File: src/rtl/inst_fetch_pkg.sv
`default_nettype none
// ============================================================================
// Module      : inst_fetch_pkg
// Description : Shared constants and types for the instruction-fetch stage.
// Revision    : 1.0 - initial release
// ============================================================================
package inst_fetch_pkg;

    localparam int          c_inst_addr_w = 32;
    localparam int          c_inst_w      = 32;
    localparam logic [31:0] c_zero_word   = 32'h0000_0000;
    localparam logic        c_stop        = 1'b1;
    localparam logic        c_not_stop    = 1'b0;
    localparam logic        c_chip_enable = 1'b1;
    localparam logic        c_chip_disable = 1'b0;
    localparam logic        c_jump_branch = 1'b1;

    // One buffered fetch result travelling toward decode.
    typedef struct packed {
        logic [c_inst_addr_w-1:0] pc;
        logic [c_inst_w-1:0]      inst;
    } fetch_pair_t;

    // Occupancy counters must be able to represent the value DEPTH itself.
    function automatic int cnt_width(input int depth);
        return $clog2(depth) + 1;
    endfunction

endpackage : inst_fetch_pkg
`default_nettype wire

File: src/rtl/fetch_fifo.sv
`default_nettype none
// ============================================================================
// Module      : fetch_fifo
// Description : Synchronous FIFO with clear, combinational head and count.
// Revision    : 1.0 - initial release
// ============================================================================
module fetch_fifo #(
    parameter int WIDTH = 32,
    parameter int DEPTH = 2
) (
    input  logic                     clk,
    input  logic                     rst,
    input  logic                     clr,
    input  logic                     push,
    input  logic [WIDTH-1:0]         push_data,
    input  logic                     pop,
    output logic [WIDTH-1:0]         head,
    output logic [$clog2(DEPTH):0]   count
);

    localparam int c_ptr_w = $clog2(DEPTH);
    localparam logic [c_ptr_w:0] c_depth = (c_ptr_w + 1)'(DEPTH);

    logic [WIDTH-1:0]   r_mem [DEPTH];
    logic [c_ptr_w-1:0] r_wr_ptr;
    logic [c_ptr_w-1:0] r_rd_ptr;
    logic [c_ptr_w:0]   r_count;
    logic               w_push;
    logic               w_pop;

    // A push into a full FIFO is only legal when the head leaves in the same cycle.
    assign w_pop  = pop && (r_count != '0);
    assign w_push = push && ((r_count != c_depth) || w_pop);

    always_ff @(posedge clk or negedge rst) begin
        if (!rst) begin
            r_wr_ptr <= '0;
            r_rd_ptr <= '0;
            r_count  <= '0;
            for (int i = 0; i < DEPTH; i++) begin
                r_mem[i] <= '0;
            end
        end else if (clr) begin
            r_wr_ptr <= '0;
            r_rd_ptr <= '0;
            r_count  <= '0;
        end else begin
            if (w_push) begin
                r_mem[r_wr_ptr] <= push_data;
                r_wr_ptr        <= r_wr_ptr + c_ptr_w'(1);
            end
            if (w_pop) begin
                r_rd_ptr <= r_rd_ptr + c_ptr_w'(1);
            end
            r_count <= r_count + (c_ptr_w + 1)'(w_push) - (c_ptr_w + 1)'(w_pop);
        end
    end

    assign head  = r_mem[r_rd_ptr];
    assign count = r_count;

endmodule : fetch_fifo
`default_nettype wire

File: src/rtl/inst_fetch.sv
`default_nettype none
// ============================================================================
// Module      : inst_fetch
// Description : In-order instruction fetch with credit flow control, redirect
//               and stale-response discard, feeding a buffered decode channel.
// Revision    : 1.0 - initial release
// ============================================================================
module inst_fetch
    import inst_fetch_pkg::*;
#(
    parameter int DEPTH = 2
) (
    input  logic        clk,
    input  logic        rst,
    input  logic [31:0] pc,
    input  logic        ce,
    input  logic        jump_branch_flag,
    input  logic [31:0] jump_branch_addr,
    output logic        stall_pc,
    output logic        imem_req_valid,
    output logic [31:0] imem_req_addr,
    input  logic        imem_req_ready,
    input  logic        imem_rsp_valid,
    input  logic [31:0] imem_rsp_data,
    output logic        id_valid,
    output logic [31:0] id_pc,
    output logic [31:0] id_inst,
    input  logic        id_ready
);

    localparam int c_cnt_w = cnt_width(DEPTH);
    localparam logic [c_cnt_w-1:0] c_depth     = c_cnt_w'(DEPTH);
    localparam logic [c_cnt_w:0]   c_depth_ext = (c_cnt_w + 1)'(DEPTH);

    logic [c_cnt_w-1:0] w_outstanding;
    logic [c_cnt_w-1:0] w_fifo_cnt;
    logic [c_cnt_w-1:0] w_live;
    logic [c_cnt_w:0]   w_credit_used;
    logic [c_cnt_w-1:0] r_drop;
    logic               r_redir_pend;
    logic [31:0]        r_redir_addr;
    logic               w_flush;
    logic               w_issue_ok;
    logic               w_fire;
    logic               w_rsp;
    logic               w_rsp_keep;
    logic               w_pop;
    logic [31:0]        w_rsp_pc;
    fetch_pair_t        w_push_pair;
    fetch_pair_t        w_head_pair;

    assign w_flush = (jump_branch_flag == c_jump_branch);
    assign w_live  = w_outstanding - r_drop;
    assign w_pop   = id_valid && id_ready;

    // The entry leaving toward decode this cycle frees its slot, which keeps
    // single-cycle memory streaming at one instruction per cycle.
    assign w_credit_used = {1'b0, w_fifo_cnt} + {1'b0, w_live}
                         - {{c_cnt_w{1'b0}}, w_pop};

    assign w_issue_ok = rst
                     && (ce == c_chip_enable)
                     && !w_flush
                     && (w_outstanding < c_depth)
                     && (w_credit_used < c_depth_ext);

    assign imem_req_valid = w_issue_ok;
    assign imem_req_addr  = r_redir_pend ? r_redir_addr : pc;
    assign w_fire         = imem_req_valid && imem_req_ready;

    // The generator advances only when its own address was accepted, or when
    // it must load the redirect target.
    assign stall_pc = ((w_fire && !r_redir_pend) || (rst && w_flush)) ? c_not_stop : c_stop;

    assign w_rsp      = imem_rsp_valid && (w_outstanding != '0);
    assign w_rsp_keep = w_rsp && (r_drop == '0) && !w_flush;

    always_ff @(posedge clk or negedge rst) begin
        if (!rst) begin
            r_drop       <= '0;
            r_redir_pend <= 1'b0;
            r_redir_addr <= c_zero_word;
        end else if (w_flush) begin
            r_drop       <= w_outstanding - c_cnt_w'(w_rsp) + c_cnt_w'(w_fire);
            r_redir_addr <= jump_branch_addr;
            r_redir_pend <= 1'b1;
        end else begin
            if (w_rsp && (r_drop != '0)) begin
                r_drop <= r_drop - c_cnt_w'(1);
            end
            if (w_fire) begin
                r_redir_pend <= 1'b0;
            end
        end
    end

    // Address of every in-flight request; its occupancy is the outstanding count.
    fetch_fifo #(
        .WIDTH (32),
        .DEPTH (DEPTH)
    ) u_pc_queue (
        .clk       (clk),
        .rst       (rst),
        .clr       (1'b0),
        .push      (w_fire),
        .push_data (imem_req_addr),
        .pop       (w_rsp),
        .head      (w_rsp_pc),
        .count     (w_outstanding)
    );

    assign w_push_pair.pc   = w_rsp_pc;
    assign w_push_pair.inst = imem_rsp_data;

    fetch_fifo #(
        .WIDTH ($bits(fetch_pair_t)),
        .DEPTH (DEPTH)
    ) u_out_buf (
        .clk       (clk),
        .rst       (rst),
        .clr       (w_flush),
        .push      (w_rsp_keep),
        .push_data (w_push_pair),
        .pop       (w_pop),
        .head      (w_head_pair),
        .count     (w_fifo_cnt)
    );

    assign id_valid = (w_fifo_cnt != '0);
    assign id_pc    = w_head_pair.pc;
    assign id_inst  = w_head_pair.inst;

    a_rsp_needs_request : assert property (
        @(posedge clk) disable iff (!rst) !(imem_rsp_valid && (w_outstanding == '0))
    );

endmodule : inst_fetch
`default_nettype wire

File: config.mk
export PLATFORM = ihp-sg13g2
export DESIGN_NAME = inst_fetch
export DESIGN_NICKNAME = d
export VERILOG_FILES = /design/src/rtl/inst_fetch_pkg.sv /design/src/rtl/fetch_fifo.sv /design/src/rtl/inst_fetch.sv
export SDC_FILE = /design/constraint.sdc
export NUM_CORES = 1
export LEC_CHECK = 0
export BUFFER_PORTS_ARGS = -buffer_cell sg13g2_buf_2
export CORE_UTILIZATION = 55
export DETAILED_ROUTE_END_ITERATION = 8
export PLACE_DENSITY = 0.81
export SLEW_MARGIN = 20
export SYNTH_ARGS = -nofsm -noshare
export SYNTH_HDL_FRONTEND = slang
export SYNTH_SLANG_ARGS = --single-unit
File: constraint.sdc
create_clock -name clk -period 1.45 [get_ports clk]
set_input_delay 0.0725 -clock clk [delete_from_list [all_inputs] [get_ports clk]]
set_output_delay 0.0725 -clock clk [all_outputs]
set_load 0.02 [all_outputs]
# After elaboration in Yosys (flattened, before gate mapping)
# Cells that the tools add are included.
op_classes:
  bitwise: 5
  add_sub_neg: 14
  n_reduce_logical: 32
  muxes: 23
  n_eq_ne: 2
  n_lt_le_gt_ge: 8
op_table:
  columns: ["operator", "count"]
  rows:
  - ["2-to-1 mux 64 bit", 4]
  - ["2-to-1 mux 32 bit", 5]
  - ["bitwise mux 128 bit", 1]
  - ["bitwise mux 64 bit", 1]
  - ["demux 64 bit (select 1 bit)", 1]
  - ["demux 32 bit (select 1 bit)", 1]
  - ["logical AND 1 bit", 18]
  - ["nonzero test 2 bit", 7]
  - [">= comparator 2 bit (second input constant)", 4]
  - ["NOT 1 -> 2 bit", 4]
  - ["2-to-1 mux 1 bit", 7]
  - ["adder 2 x 1 -> 2 bit", 3]
  - ["2-to-1 mux 2 bit", 3]
  - ["subtractor 2 x 1 -> 2 bit", 3]
  - ["adder 1 bit (second input constant)", 4]
  - ["< comparator 2 x 1 -> 1 bit (second input constant)", 2]
  - ["inequality test 2 bit (second input constant)", 2]
  - ["adder 2 x 2 -> 3 bit", 1]
  - ["logical OR 1 bit", 3]
  - ["< comparator 3 x 2 -> 1 bit (second input constant)", 1]
  - ["subtractor 3 x 1 -> 3 bit", 1]
  - ["zero test 1 bit", 2]
  - ["zero test 2 bit", 1]
  - ["< comparator 2 bit (second input constant)", 1]
  - ["other kinds (4)", 4]
word_totals:
  inputBits: 103
  output_inout_bits: 99
  elab_cells: 97
  register_bits: 235

# Longest topological paths before layout
# Gate-level depths: netlist (run 1).
logic_depth:
  ltp_word: 9
  ltp_mapped: 10

# Modules after synthesis
# A second synthesis (run 1) with hierarchy kept.
unflattened:
  cells_unflattened: 728
  area_unflattened_um2: 19677.0
modules_own_cells:
  columns: ["mod", "instances", "cells_per_inst", "area_per_inst_um2"]
  rows:
  - ["fetch_fifo at u_out_buf", 1, 369, 10681.4]
  - ["fetch_fifo at u_pc_queue", 1, 196, 5461.3]
  - ["inst_fetch", 1, 163, 3534.3]

# Least setup slack after synthesis (run 1)
# OpenSTA, ideal clock, no wires.
synth_timing:
  path_kind: "flip-flop to flip-flop"
  from: "register u_pc_queue.r_count[0], in the netlist u_pc_queue.count[0]"
  to: "register u_out_buf.r_mem[100] in the netlist's numbering"
  period_less_slack_ps: 1319
  arrival_ps: 1197
  setup_slack_ps: 131
  setup_time_ps: 122
  stages_incl_launch_ff: 11
  path_buffers: 5
  cell_sequence: "dfrbpq_1 -> buf_8 -> o21ai_1 -> buf_4 -> or2_1 -> buf_2 -> or2_1 -> nor3_2 -> buf_8 -> buf_8 -> mux2_1"
synth_between:
  elab_chain_cells: 6
synth_rtl:
  columns: ["element", "line", "rtl"]
  rows:
  - ["start, declared", "fetch_fifo.sv:27", "logic [c_ptr_w:0] r_count;"]
  - ["start signal, assigned", "fetch_fifo.sv:55", "r_count <= r_count + (c_ptr_w + 1)'(w_push) - (c_ptr_w + 1)'(w_pop);"]
  - ["nonzero test 2 bit", "inst_fetch.sv:75", "assign w_rsp = imem_rsp_valid && (w_outstanding != '0);"]
  - ["logical AND 1 bit", "inst_fetch.sv:75", null]
  - ["logical AND 1 bit (2 in a row)", "inst_fetch.sv:76", "assign w_rsp_keep = w_rsp && (r_drop == '0) && !w_flush;"]
  - ["logical AND 1 bit", "fetch_fifo.sv:33", "assign w_push = push && ((r_count != c_depth) || w_pop);"]
  - ["AND reduction 2 bit (no line)", null, null]
  - ["end signal, assigned by index", "fetch_fifo.sv:49", "r_mem[r_wr_ptr] <= push_data;"]
  - ["end, declared", "fetch_fifo.sv:24", "logic [WIDTH-1:0] r_mem [DEPTH];"]
# Every way passes these cells.
# A chain may end at the register's enable or synchronous reset.

# Worst setup path in the final report (run 1)
layout_timing:
  from: "input port rst"
  to: "output port stall_pc"
layout_between:
  elab_chain_cells: 8
layout_rtl:
  columns: ["element", "line", "rtl"]
  rows:
  - ["start, declared", "inst_fetch.sv:14", "input logic rst,"]
  - ["logical AND 1 bit", "inst_fetch.sv:62", "&& (ce == c_chip_enable)"]
  - ["logical AND 1 bit", "inst_fetch.sv:63", "&& !w_flush"]
  - ["logical AND 1 bit", "inst_fetch.sv:64", "&& (w_outstanding < c_depth)"]
  - ["logical AND 1 bit", "inst_fetch.sv:65", "&& (w_credit_used < c_depth_ext);"]
  - ["logical AND 1 bit", "inst_fetch.sv:69", "assign w_fire = imem_req_valid && imem_req_ready;"]
  - ["logical AND 1 bit", "inst_fetch.sv:73", "assign stall_pc = ((w_fire && !r_redir_pend) || (rst && w_flush)) ? c_not_stop : c_stop;"]
  - ["logical OR 1 bit *", "inst_fetch.sv:73", null]
  - ["2-to-1 mux 1 bit *", "inst_fetch.sv:73", null]
  - ["end, declared", "inst_fetch.sv:19", "output logic stall_pc,"]
# Mark *: on every way between the ends. The rest lies on a longest branch, timed or not.

==> impl_metrics.sql, run 1 <==
INSERT INTO impl_metrics (metric_group, metric, value, unit) VALUES
('clock_network', 'cts_tree', 'built', ''),
('floorplan', 'die_y', '224', 'um'),
('synth', 'syn-instance-count', '697', ''),
('pwr', 'irDropWorstVdd', '0.00985', 'V'),
('floorplan', 'initial_utilization', '0.563', ''),
('synth', 'synth_comb_area_leader', 'multiplexers', ''),
('place', 'io_buffer_count', '201', ''),
('synth', 'syn-mean-instance-area', '28.2', 'um2'),
('final_layout', 'mostFrequentLayoutCell', 'mux2_1', ''),
('global_routing', 'grt_pass1_vias', '7240', ''),
('run_status', 'run_status', 'complete, no violations', ''),
('sta', 'post-route-min-period', '1390', 'ps'),
('clock_network', 'cts.htree.levels', '3', ''),
('synth', 'complex_gate_fraction_of_the_synthesized_area', '0.00655', ''),
('critical_path', 'setup.worst_path.start_class', 'input pin', ''),
('sta', 'hold_viol_final', '0', ''),
('sta', 'layout_setup_ws', '63.8', 'ps'),
('critical_path', 'cp_data_arrival_time', '1310', 'ps'),
('final_layout', 'layout_common_cells', '355 x mux2_1, 231 x dfrbpq_1, 216 x buf_2, 69 x buf_1, 66 x dlygate4sd3_1', ''),
('sta', 'drv_fanout', '0', ''),
('global_routing', 'grt_start_max_net_pins', '9', ''),
('pwr', 'p_per_area', '905', 'mW/mm2'),
('sta', 'final-setup-viol-count', '0', ''),
('clock_network', 'cts_made_buffers', '39', ''),
('pwr', 'finalPower', '22.1', 'mW'),
('global_routing', 'initial_antenna_violation_count', '0', ''),
('floorplan', 'num_rows', '49', ''),
('floorplan', 'die-width', '224', 'um'),
('place', 'place_hpwl', '25600', 'um'),
('sta', 'layout_worst_path_cycle_share', '0.956', ''),
('final_layout', 'nets', '1173', ''),
('clock_network', 'worstSkewPairLatency', '290', 'ps'),
('global_routing', 'gr-usage-all-layers', '0.0917', ''),
('routing', 'dr.pass1.iters', '4', ''),
('routing', 'highest-signal-layer', 'Metal4', ''),
('synth', 'synth_cell_type_count', '26', ''),
('place', 'globalplace.congestion', '0.562', ''),
('synth', 'post_synth_xor_area_fraction', '0.00591', ''),
('hold_path', 'worstHoldPathType', 'input pin to flop', ''),
('critical_path', 'timing.setup.critical_path_class', 'input pin to output port', ''),
('floorplan', 'io_pins', '202', ''),
('sta', 'worst_slew_pin_slew', '251', 'ps'),
('synth', 'post_synth_mux_area_share', '0.328', ''),
('synth', 'post_synthesis_instance_area', '0.0197', 'mm2'),
('routing', 'post_dr_vias_cell', '6.03', ''),
('pwr', 'cellLeakagePower', '899', 'nW'),
('routing', 'drt_wl_total', '35100', 'um'),
('floorplan', 'floorplan.core_area', '0.0349', 'mm2'),
('routing', 'metal4_wirelength', '356', 'um'),
('sta', 'grt_setup_unrepaired', 'yes', ''),
('routing', 'route.detailed.wl_per_inst', '32.8', 'um'),
('routing', 'number_of_vias_in_the_routed_layout', '6462', ''),
('critical_path', 'worstSetupEndpointType', 'output port', ''),
('synth', 'yosys_register_bits', '235', ''),
('final_layout', 'post_route_cells_drive_above_1_share', '0.276', ''),
('clock_network', 'cts.reportedPaths.clkPinSlew', '20', 'ps'),
('clock_network', 'clock_tree_sinks', '235', ''),
('sta', 'fmaxAchievable', '721', 'MHz'),
('global_routing', 'grt.overflow.total', '0', ''),
('clock_network', 'cts-root-to-sink-buffers', '3', ''),
('final_layout', 'area_growth', '24.2', '%'),
('synth', 'syn_nets', '800', ''),
('synth', 'ys.warnings.count', '1', ''),
('routing', 'initialDrtViolationCount', '267', ''),
('place', 'pre_cts_slack', '16.8', 'ps'),
('synth', 'yosys.area_share.simple', '0.0147', ''),
('critical_path', 'critical_path.max_fanout', '3', ''),
('routing', 'drcViolationCount', '0', ''),
('routing', 'metal2_routed_length', '18800', 'um'),
('routing', 'ant_nets', '0', ''),
('synth', 'synth.yosys.seq_area_share', '0.586', ''),
('routing', 'wl_metal3', '15900', 'um'),
('global_routing', 'grt_first_pass_wirelength', '53500', 'um'),
('sta', 'worst_slew_slack_as_a_fraction_of_its_limit', '0.900', ''),
('clock_network', 'clock_tree.root_cell', 'buf_8', ''),
('job', 'cap_viol_max_count', '0', ''),
('sta', 'worst_skew', '10.4', 'ps'),
('sta', 'final_max_slew_violation_count', '0', ''),
('final_layout', 'antenna-diode-count', '0', ''),
('critical_path', 'worst-endpoint-required', '1380', 'ps'),
('floorplan', 'num_tap_cells', '0', ''),
('sta', 'setup-tns-final', '0', 'ps'),
('floorplan', 'die-area', '0.0502', 'mm2');
-- timing repair --
action,CTS,global route
resized for setup,2,15
hold buffers,66,0
hold endpoints to repair,98,0
pin swaps,1,3
setup endpoints to repair,5,92
setup buffers,1,4
cloned,0,0
-- cell families after synthesis --
logic type             after synthesis
flip-flops                         235
multiplexers                       355
XOR/XNOR                             8
buffers and inverters               55
AO/OA/AOI/OAI                       14
AND/OR/NAND/NOR                     30
-- worst paths after layout --
path / from / to / slack, ps / depth (start not counted)
min reg2reg: u_pc_queue.r_wr_ptr$_DFFE_PN0P_ / u_pc_queue.r_wr_ptr$_DFFE_PN0P_ / 290 / 1
max reg2reg: r_drop[0]$_DFFE_PN0P_ / u_out_buf.r_mem[7]$_DFFE_PN0P_ / 80 / 7
min: imem_rsp_valid / u_pc_queue.count[1]$_DFF_PN0_ / 20 / 3
min in group asynchronous: rst / r_redir_addr[16]$_DFFE_PN0P_ / 360 / 2
max: rst / stall_pc / 60 / 8
max in group asynchronous: rst / u_pc_queue.r_mem[2]$_DFFE_PN0P_ / 200 / 6
-- worst max-delay path: stages --
cell and delay, ps:
dlygate4sd3_1 350, buf_4 110, nand4_1 160, nor4_2 200
buf_2 130, and2_1 100, a22oi_1 70, buf_2 120
-- Yosys cell counts --
library cell / count / area share
mux2_1: 355 / 0.33
dfrbpq_1: 235 / 0.59
buf_1: 19 / 0.0070
buf_16: 16 / 0.037
buf_8: 9 / 0.011
o21ai_1: 9 / 0.0042
nor2_1: 7 / 0.0026
xnor2_1: 7 / 0.0052
inv_1: 6 / 0.0017
a21oi_1: 4 / 0.0018
nand2_1: 4 / 0.0015
buf_4: 3 / 0.0022
nand2b_1: 3 / 0.0014
nor3_1: 3 / 0.0014
or2_1: 3 / 0.0014
and2_1: 2 / 0.00092
nand3b_1: 2 / 0.0013
nor3_2: 2 / 0.0017
a22oi_1: 1 / 0.00055
buf_2: 1 / 0.00046
inv_4: 1 / 0.00055
nand3_1: 1 / 0.00046
nand4_1: 1 / 0.00055
nor2b_1: 1 / 0.00046
nor4_2: 1 / 0.0011
xor2_1: 1 / 0.00074
-- cell type report --
class	instances	area, um2
inverters	7	49.0
clock buffers	42	1710
repair buffers	380	4170
flip-flops and latches	235	11500
fillers	1373	10500
multi-input cells	407	6970
-- report_power, final --
| group | switching, mW | internal [mW] |
|---|---|---|
| clock | 1.86 | 3.75 |
| sequential | 0.679 | 11.5 |
| combinational | 1.86 | 2.50 |
-- state kept, by name, summed over array words and instances (netlist names) --
name,count
u_pc_queue.r_rd_ptr,1
r_redir_pend,1
u_pc_queue.count,2
r_redir_addr,32
u_pc_queue.r_wr_ptr,1
r_drop,2
u_out_buf.r_mem,128
u_out_buf.r_wr_ptr,1
u_pc_queue.r_mem,64
u_out_buf.count,2
u_out_buf.r_rd_ptr,1
-- through the flow --
stage | cell area [um2] | instances | hold WS, ps | util
final | 24400 | 1071 | 24.4 | 0.699
after global routing | 24400 | 1071 | 12.9 | 0.699
after CTS | 24300 | 1068 | 5.36 | 0.697
after detailed placement | 21500 | 959 | 254 | 0.617
after global placement | 21500 | 959 | 247 | 0.617
after floorplan | 19700 | 697 | 170 | -
-- per-layer routing --
layer	vias up	global-route usage
Metal1	3435	-
Metal2	2962	0.227
Metal3	65	0.148
Metal4	0	0
Metal5	-	0
(Power assumes the default switching activity.)
==> run 2: changes to the inputs <==
--- a/config.mk
+++ b/config.mk
@@ -6,9 +6,12 @@
 export NUM_CORES = 1
 export LEC_CHECK = 0
 export BUFFER_PORTS_ARGS = -buffer_cell sg13g2_buf_2
-export CORE_UTILIZATION = 55
+export CELL_PAD_IN_SITES_DETAIL_PLACEMENT = 0
+export CELL_PAD_IN_SITES_GLOBAL_PLACEMENT = 2
+export CORE_ASPECT_RATIO = 0.75
+export CORE_UTILIZATION = 42
 export DETAILED_ROUTE_END_ITERATION = 8
-export PLACE_DENSITY = 0.81
+export PLACE_DENSITY_LB_ADDON = 0.1
 export SLEW_MARGIN = 20
 export SYNTH_ARGS = -nofsm -noshare
 export SYNTH_HDL_FRONTEND = slang
==> impl_metrics.sql, run 2 (synthesized netlist as in run 1, its figures left out) <==
INSERT INTO impl_metrics (metric_group, metric, value, unit) VALUES
('run_status', 'run_status', 'complete, no violations', ''),
('routing', 'number_of_vias_in_the_routed_layout', '6570', ''),
('critical_path', 'timing.critical_path.slowest_cell_delay', '400', 'ps'),
('critical_path', 'path_depth', '9', ''),
('final_layout', 'largest_register_ffs', '128', ''),
('clock_network', 'cts-root-to-sink-buffers', '3', ''),
('critical_path', 'critical_path.n_buffers_inverters', '5', ''),
('floorplan', 'initial_utilization', '0.426', ''),
('pwr', 'clockPowerShare', '0.255', ''),
('floorplan', 'die-area', '0.0633', 'mm2'),
('sta', 'worst_slew_pin_slew', '314', 'ps'),
('clock_network', 'cts.htree.levels', '3', ''),
('final_layout', 'layout_common_cells', '355 x mux2_1, 229 x dfrbpq_1, 212 x buf_2, 86 x buf_1, 65 x dlygate4sd3_1', ''),
('place', 'pre_cts_slack', '73.3', 'ps'),
('critical_path', 'critical-path-slowest-cell', 'dlygate4sd3_1', ''),
('critical_path', 'critPathTopFamily', 'buffers and inverters', ''),
('sta', 'final_max_slew_violation_count', '0', ''),
('global_routing', 'grt.overflow.total', '0', ''),
('sta', 'worst_skew', '5.43', 'ps'),
('clock_network', 'cts_made_buffers', '39', ''),
('final_layout', 'post_route_cells_drive_above_1_share', '0.274', ''),
('critical_path', 'timing.critical_path.mode_cell', 'buf_2', ''),
('clock_network', 'worstSkewPairLatency', '290', 'ps'),
('routing', 'dr.pass1.iters', '4', ''),
('final_layout', 'nets', '1186', ''),
('place', 'globalplace.congestion', '0.524', ''),
('pwr', 'cellLeakagePower', '1570', 'nW'),
('pwr', 'p_int', '17.7', 'mW'),
('floorplan', 'floorplan.core_area', '0.0461', 'mm2'),
('final_layout', 'antenna-diode-count', '0', ''),
('final_layout', 'registers.top_by_ff_count', 'u_out_buf.r_mem', ''),
('critical_path', 'cp_data_arrival_time', '1300', 'ps'),
('floorplan', 'die-width', '285', 'um'),
('global_routing', 'gr-usage-all-layers', '0.0786', ''),
('floorplan', 'num_tap_cells', '0', ''),
('sta', 'grt_setup_unrepaired', 'yes', ''),
('sta', 'fmaxAchievable', '728', 'MHz'),
('critical_path', 'critical_path.max_fanout', '2', ''),
('clock_network', 'cts_tree', 'built', ''),
('final_layout', 'sequential_cell_area', '0.0115', 'mm2'),
('final_layout', 'nFillCells', '2338', ''),
('final_layout', 'mostFrequentLayoutCell', 'mux2_1', ''),
('clock_network', 'cts.reportedPaths.clkPinSlew', '30', 'ps'),
('global_routing', 'initial_antenna_violation_count', '0', ''),
('sta', 'worst_slew_slack_as_a_fraction_of_its_limit', '0.875', ''),
('final_layout', 'multiInputGateArea', '0.00698', 'mm2'),
('critical_path', 'worstSetupEndpointType', 'output port', ''),
('floorplan', 'io_pins', '202', ''),
('sta', 'hold_viol_final', '0', ''),
('pwr', 'p_per_area', '906', 'mW/mm2'),
('job', 'cap_viol_max_count', '0', ''),
('critical_path', 'reg2reg_depth', '9', ''),
('routing', 'route.detailed.wl_per_inst', '35.2', 'um'),
('sta', 'layout_worst_path_cycle_share', '0.948', ''),
('routing', 'initialDrtViolationCount', '184', ''),
('global_routing', 'grt_start_max_net_pins', '9', ''),
('clock_network', 'clock_tree_sinks', '235', ''),
('place', 'io_buffer_count', '201', ''),
('routing', 'ant_nets', '0', ''),
('sta', 'layout_setup_ws', '76.0', 'ps'),
('place', 'place_hpwl', '29600', 'um'),
('hold_path', 'worstHoldPathType', 'input pin to flop', ''),
('sta', 'setup-tns-final', '0', 'ps'),
('final_layout', 'largest_registers_ranked_by_flip_flop_count', 'u_out_buf.r_mem (128), u_pc_queue.r_mem (64), r_redir_addr (32)', ''),
('sta', 'post-route-min-period', '1370', 'ps'),
('floorplan', 'die_y', '222', 'um'),
('clock_network', 'clock_tree.root_cell', 'buf_8', ''),
('hold_path', 'worstHoldPathCells', '3', ''),
('global_routing', 'grt_first_pass_wirelength', '57400', 'um'),
('sta', 'drv_fanout', '0', ''),
('pwr', 'sw_ratio', '0.203', ''),
('routing', 'post_dr_vias_cell', '6.06', ''),
('pwr', 'net-switching-power', '4.51', 'mW'),
('final_layout', 'area_growth', '24.7', '%'),
('sta', 'final-setup-viol-count', '0', ''),
('critical_path', 'path_cells', 'buf_2 > dlygate4sd3_1 > inv_4 > nand4_1 > nor4_2 > buf_2 > and2_1 > a22oi_1 > buf_2', ''),
('critical_path', 'timing.setup.critical_path_class', 'input pin to output port', ''),
('floorplan', 'num_rows', '49', ''),
('pwr', 'seq_power_share', '0.546', ''),
('global_routing', 'grt_pass1_vias', '7700', ''),
('critical_path', 'worst-endpoint-required', '1380', 'ps'),
('routing', 'drt_wl_total', '38100', 'um'),
('routing', 'drcViolationCount', '0', ''),
('critical_path', 'setup.worst_path.start_class', 'input pin', ''),
('pwr', 'irDropWorstVdd', '0.00794', 'V'),
('pwr', 'combinational_power_share', '0.199', '');
==> run 2: cell types whose count changed in the layout (fill, tap and decap cells not counted), sizes merged <==
cell | previous run | this run
buf | 356 | 370
dlygate4sd3 | 66 | 65
==> run 2: layout make-up <==
type,instances,area share
flip-flops and latches,235,0.470
repair buffers,393,0.173
inverters,7,0.00200
multi-input cells,407,0.285
clock buffers,42,0.0697
==> run 2: path summary, 6_finish.rpt <==
check	startpoint	slack (ps)	end
setup / recovery	jump_branch_flag	80	stall_pc
hold / removal	imem_rsp_valid	40	u_pc_queue.count[1]$_DFF_PN0_
setup reg to reg	u_pc_queue.count[0]$_DFF_PN0_	90	u_pc_queue.r_mem[12]$_DFFE_PN0P_
hold reg to reg	u_pc_queue.r_wr_ptr$_DFFE_PN0P_	290	u_pc_queue.r_wr_ptr$_DFFE_PN0P_
max in group asynchronous	rst	560	u_out_buf.r_mem[31]$_DFFE_PN0P_
min in group asynchronous	rst	110	u_out_buf.r_mem[71]$_DFFE_PN0P_
==> run 2: power by group through the flow <==
stage | registers (mW) | logic [mW] | clock network, mW
global placement | 12.1 | 4.33 | 0
CTS | 12.1 | 4.51 | 5.74
finish | 12.1 | 4.41 | 5.66
global route | 12.3 | 4.82 | 5.99
floorplan | 11.9 | 2.95 | 0
detailed placement | 12.2 | 4.37 | 0
==> run 2: worst register-to-register path, delay by kind of cell, from the launching register on <==
kind,cells,stage delay [ps]
XOR/XNOR,1,100
AO/OA/AOI/OAI,1,50
multiplexers,1,160
flip-flops,1,190
AND/OR/NAND/NOR,2,270
buffers and inverters,4,460
==> run 2: through the flow <==
stage | power, mW | cell area [um2] | instances | utilization | hold slack, ps
global placement | 16.4 | 21600 | 966 | 0.468 | 250
detailed placement | 16.6 | 21600 | 966 | 0.468 | 248
floorplan | 14.9 | 19700 | 697 | - | 170
finish | 22.2 | 24500 | 1084 | 0.531 | 38.2
CTS | 22.4 | 24400 | 1075 | 0.529 | 11.8
global route | 23.1 | 24500 | 1084 | 0.531 | 20.6
==> run 2: timing repair <==
action,CTS,global route
resized for setup,3,12
hold endpoints to repair,97,0
hold buffers,65,0
pin swaps,1,5
setup endpoints to repair,6,94
setup buffers,2,9
==> run 2: metal layers <==
metal | routed length, um | GRT usage | share of wire
Metal3 | 18200 | 0.140 | 0.48
Metal5 | 0 | 0 | 0
Metal2 | 19900 | 0.178 | 0.52
Metal4 | 34 | 0 | 0.00089
==> run 3: changes to the inputs <==
--- a/config.mk
+++ b/config.mk
@@ -15,4 +15,5 @@
 export SLEW_MARGIN = 20
 export SYNTH_ARGS = -nofsm -noshare
 export SYNTH_HDL_FRONTEND = slang
+export SYNTH_HIERARCHICAL = 1
 export SYNTH_SLANG_ARGS = --single-unit
==> impl_metrics.sql, run 3 <==
INSERT INTO impl_metrics (metric_group, metric, value, unit) VALUES
('run_status', 'run_status', 'complete, but fails checks', ''),
('run_status', 'failed_checks', 'setup timing', ''),
('synth', 'synth_top_cells_by_count', '350 x mux2_1, 235 x dfrbpq_1, 19 x buf_1, 15 x buf_8, 14 x o21ai_1', ''),
('final_layout', 'area_growth', '31.4', '%'),
('final_layout', 'nets', '1271', ''),
('clock_network', 'worstSkewPairLatency', '290', 'ps'),
('sta', 'final_max_slew_violation_count', '0', ''),
('clock_network', 'cts-root-to-sink-buffers', '3', ''),
('floorplan', 'initial_utilization', '0.426', ''),
('critical_path', 'timing.reg2reg.setup_slack', '-200', 'ps'),
('critical_path', 'r2r_start', 'u_pc_queue/count[1]$_DFF_PN0_', ''),
('pwr', 'irDropWorstVdd', '0.00577', 'V'),
('sta', 'layout_worst_path_cycle_share', '1.14', ''),
('sta', 'layout_setup_ws', '-203', 'ps'),
('pwr', 'finalPower', '17.4', 'mW'),
('pwr', 'p_per_area', '672', 'mW/mm2'),
('routing', 'initialDrtViolationCount', '243', ''),
('routing', 'number_of_vias_in_the_routed_layout', '7012', ''),
('final_layout', 'post_route_cells_drive_above_1_share', '0.287', ''),
('sta', 'worst_skew', '3.78', 'ps'),
('sta', 'hold_viol_final', '0', ''),
('job', 'cap_viol_max_count', '0', ''),
('sta', 'worst_slew_slack_as_a_fraction_of_its_limit', '0.897', ''),
('critical_path', 'timing.setup.critical_path_class', 'flop to flop', ''),
('synth', 'post_synthesis_instance_area', '0.0197', 'mm2'),
('final_layout', 'utilization', '0.559', ''),
('synth', 'synth_cell_type_count', '32', ''),
('final_layout', 'antenna-diode-count', '0', ''),
('place', 'io_buffer_count', '201', ''),
('routing', 'ant_nets', '0', ''),
('place', 'placedCellCount', '1034', ''),
('routing', 'highest-signal-layer', 'Metal4', ''),
('routing', 'metal2_routed_length', '21900', 'um'),
('routing', 'drcViolationCount', '0', ''),
('final_layout', 'layoutNonFillerInstCount', '1169', ''),
('synth', 'syn-instance-count', '728', ''),
('synth', 'yosys_register_bits', '235', ''),
('place', 'pre_cts_slack', '-232', 'ps'),
('hold_path', 'worstHoldPathType', 'input pin to flop', ''),
('global_routing', 'initial_antenna_violation_count', '0', ''),
('final_layout', 'layout_common_cells', '350 x mux2_1, 228 x dfrbpq_1, 223 x buf_2, 104 x buf_1, 64 x dlygate4sd3_1', ''),
('global_routing', 'gr-usage-all-layers', '0.0819', ''),
('global_routing', 'grt.overflow.total', '0', ''),
('sta', 'grt_setup_unrepaired', 'yes', ''),
('synth', 'yosys-top-cells-area', 'dfrbpq_1 59%, mux2_1 32%, buf_8 1.8%', ''),
('pwr', 'cellLeakagePower', '1510', 'nW'),
('critical_path', 'cp_data_arrival_time', '1820', 'ps'),
('synth', 'synth_flop_cell', 'dfrbpq_1', ''),
('routing', 'post_dr_vias_cell', '6.00', ''),
('final_layout', 'nFillCells', '2314', ''),
('clock_network', 'cts_made_buffers', '39', ''),
('synth', 'syn-mean-instance-area', '27.0', 'um2'),
('floorplan', 'die_y', '222', 'um'),
('sta', 'final-setup-viol-count', '193', ''),
('critical_path', 'setup.worst_path.start_class', 'flop', ''),
('final_layout', 'largest_register_ffs', '128', ''),
('global_routing', 'grt_start_max_net_pins', '9', ''),
('hold_path', 'min_delay_worst_endpoint', 'r_drop[1]$_DFFE_PN0P_', ''),
('global_routing', 'grt_pass1_vias', '7985', ''),
('critical_path', 'worst-endpoint-required', '1620', 'ps'),
('critical_path', 'worstSetupEndpointType', 'flop', ''),
('final_layout', 'mostFrequentLayoutCell', 'mux2_1', ''),
('floorplan', 'die-area', '0.0634', 'mm2'),
('clock_network', 'clock_tree.root_cell', 'buf_8', ''),
('critical_path', 'critical_path.max_fanout', '8', ''),
('sta', 'fmaxAchievable', '605', 'MHz'),
('clock_network', 'cts_tree', 'built', ''),
('floorplan', 'num_rows', '49', ''),
('global_routing', 'grt_first_pass_wirelength', '60100', 'um'),
('clock_network', 'cts.reportedPaths.clkPinSlew', '20', 'ps'),
('clock_network', 'clock_tree_sinks', '235', ''),
('final_layout', 'largest_registers_ranked_by_flip_flop_count', 'u_out_buf/r_mem (128), u_pc_queue/r_mem (64), r_redir_addr (32)', ''),
('clock_network', 'cts.htree.levels', '3', ''),
('synth', 'synth_area_leader_cell', 'dfrbpq_1', ''),
('synth', 'yosys.area.top_type_share', '0.585', ''),
('critical_path', 'r2r_end', 'u_pc_queue/r_mem[18]$_DFFE_PN0P_', ''),
('floorplan', 'io_pins', '202', ''),
('final_layout', 'registers.top_by_ff_count', 'u_out_buf/r_mem', ''),
('place', 'place_hpwl', '30800', 'um'),
('sta', 'drv_fanout', '0', ''),
('synth', 'ys.warnings.count', '5', ''),
('hold_path', 'worstHoldPathCells', '4', ''),
('routing', 'drt_wl_total', '39900', 'um'),
('floorplan', 'num_tap_cells', '0', ''),
('synth', 'synth.yosys.seq_area_share', '0.585', ''),
('hold_path', 'hold_path_startpoint', 'imem_rsp_valid', ''),
('sta', 'post-route-min-period', '1650', 'ps'),
('critical_path', 'reg2reg_depth', '11', ''),
('sta', 'worst_slew_pin_slew', '259', 'ps'),
('place', 'globalplace.congestion', '0.541', ''),
('floorplan', 'die-width', '285', 'um'),
('routing', 'dr.pass1.iters', '4', ''),
('synth', 'yosys.cell_count.top_type', 'mux2_1', ''),
('routing', 'route.detailed.wl_per_inst', '34.1', 'um'),
('floorplan', 'floorplan.core_area', '0.0462', 'mm2'),
('routing', 'metal4_wirelength', '470', 'um'),
('routing', 'wl_metal3', '17600', 'um');
run 3: changes by cell type after synthesis, moves of 4 or more:
cell	before	now
xnor2_1	7	2
o21ai_1	9	14
mux2_1	355	350
nor2_1	7	12
buf_8	9	15
nor2b_1	1	7
xor2_1	1	5
buf_16	16	6
run 3: worst max-delay path: stages (launching register included):
cell	delay [ps]
dfrbpq_2	210
xnor2_1	110
buf_1	90
mux2_1	110
a22oi_1	80
or4_1	250
inv_2	40
o21ai_1	110
nor3_2	150
buf_8	140
buf_16	90
mux2_1	160
run 3: how the worst max path moves through the flow:
stage	from	endpoint	slack, ps
global route	u_pc_queue/count[1]$_DFF_PN0_	u_pc_queue/r_mem[14]$_DFFE_PN0P_	-320
CTS	u_pc_queue/count[0]$_DFF_PN0_	u_pc_queue/r_mem[18]$_DFFE_PN0P_	-210
global placement	u_pc_queue/count[0]$_DFF_PN0_	u_pc_queue/r_mem[45]$_DFFE_PN0P_	-160
finish	u_pc_queue/count[1]$_DFF_PN0_	u_pc_queue/r_mem[18]$_DFFE_PN0P_	-200
detailed placement	u_pc_queue/count[0]$_DFF_PN0_	u_pc_queue/r_mem[58]$_DFFE_PN0P_	-230
floorplan	u_pc_queue/count[0]$_DFF_PN0_	u_pc_queue/r_mem[35]$_DFFE_PN0P_	-270
run 3: cell type report:
cell class	instances	area [um2]	area share
clock buffers	42	1710	0.0661
tie cells	6	43.5	0.00168
flip-flops and latches	235	11500	0.446
multi-input cells	439	7330	0.284
repair buffers	436	5150	0.199
inverters	11	92.5	0.00358
run 3: metrics by stage:
step	TNS (ps)	hold WS (ps)	area, um2
floorplan	-20520	170	19700
global placement	-14680	263	22400
detailed placement	-23000	262	22400
CTS	-19960	48.0	25700
global route	-37640	76.5	25800
finish	-18860	79.1	25800
run 3: timing repair:
action                                 CTS  global route
setup buffers                           30             8
setup endpoints to repair              194           243
endpoints found under the hold margin   95             0
hold buffers                            64             0
pin swaps                               16            14
resized for setup                       34            19
run 3: layer usage:
| metal | global-route usage | up-vias |
|---|---|---|
| Metal1 | - | 3698 |
| Metal3 | 0.132 | 82 |
| Metal2 | 0.202 | 3232 |
| Metal4 | 0.000622 | 0 |
| Metal5 | 0 | - |
run 3: cells by family (layout without fill, tap and decap cells):
family / Yosys count / count (layout) / share of synthesized area
xor gates and xnor gates: 7 / 7 / 0.00516
muxes: 353 / 353 / 0.326
other: 1 / 6 / 0.000369
and+or+nand+nor: 50 / 50 / 0.0242
AOI/OAI and AO/OA: 29 / 29 / 0.0148
DFF: 235 / 235 / 0.585
buffers and inverters: 53 / 489 / 0.0446
run 3: where the power goes:
part,internal (mW),switching (mW)
Clock,3.76,1.90
Sequential,9.67,0.234
Combinational,1.01,0.811
Total,14.4,2.95
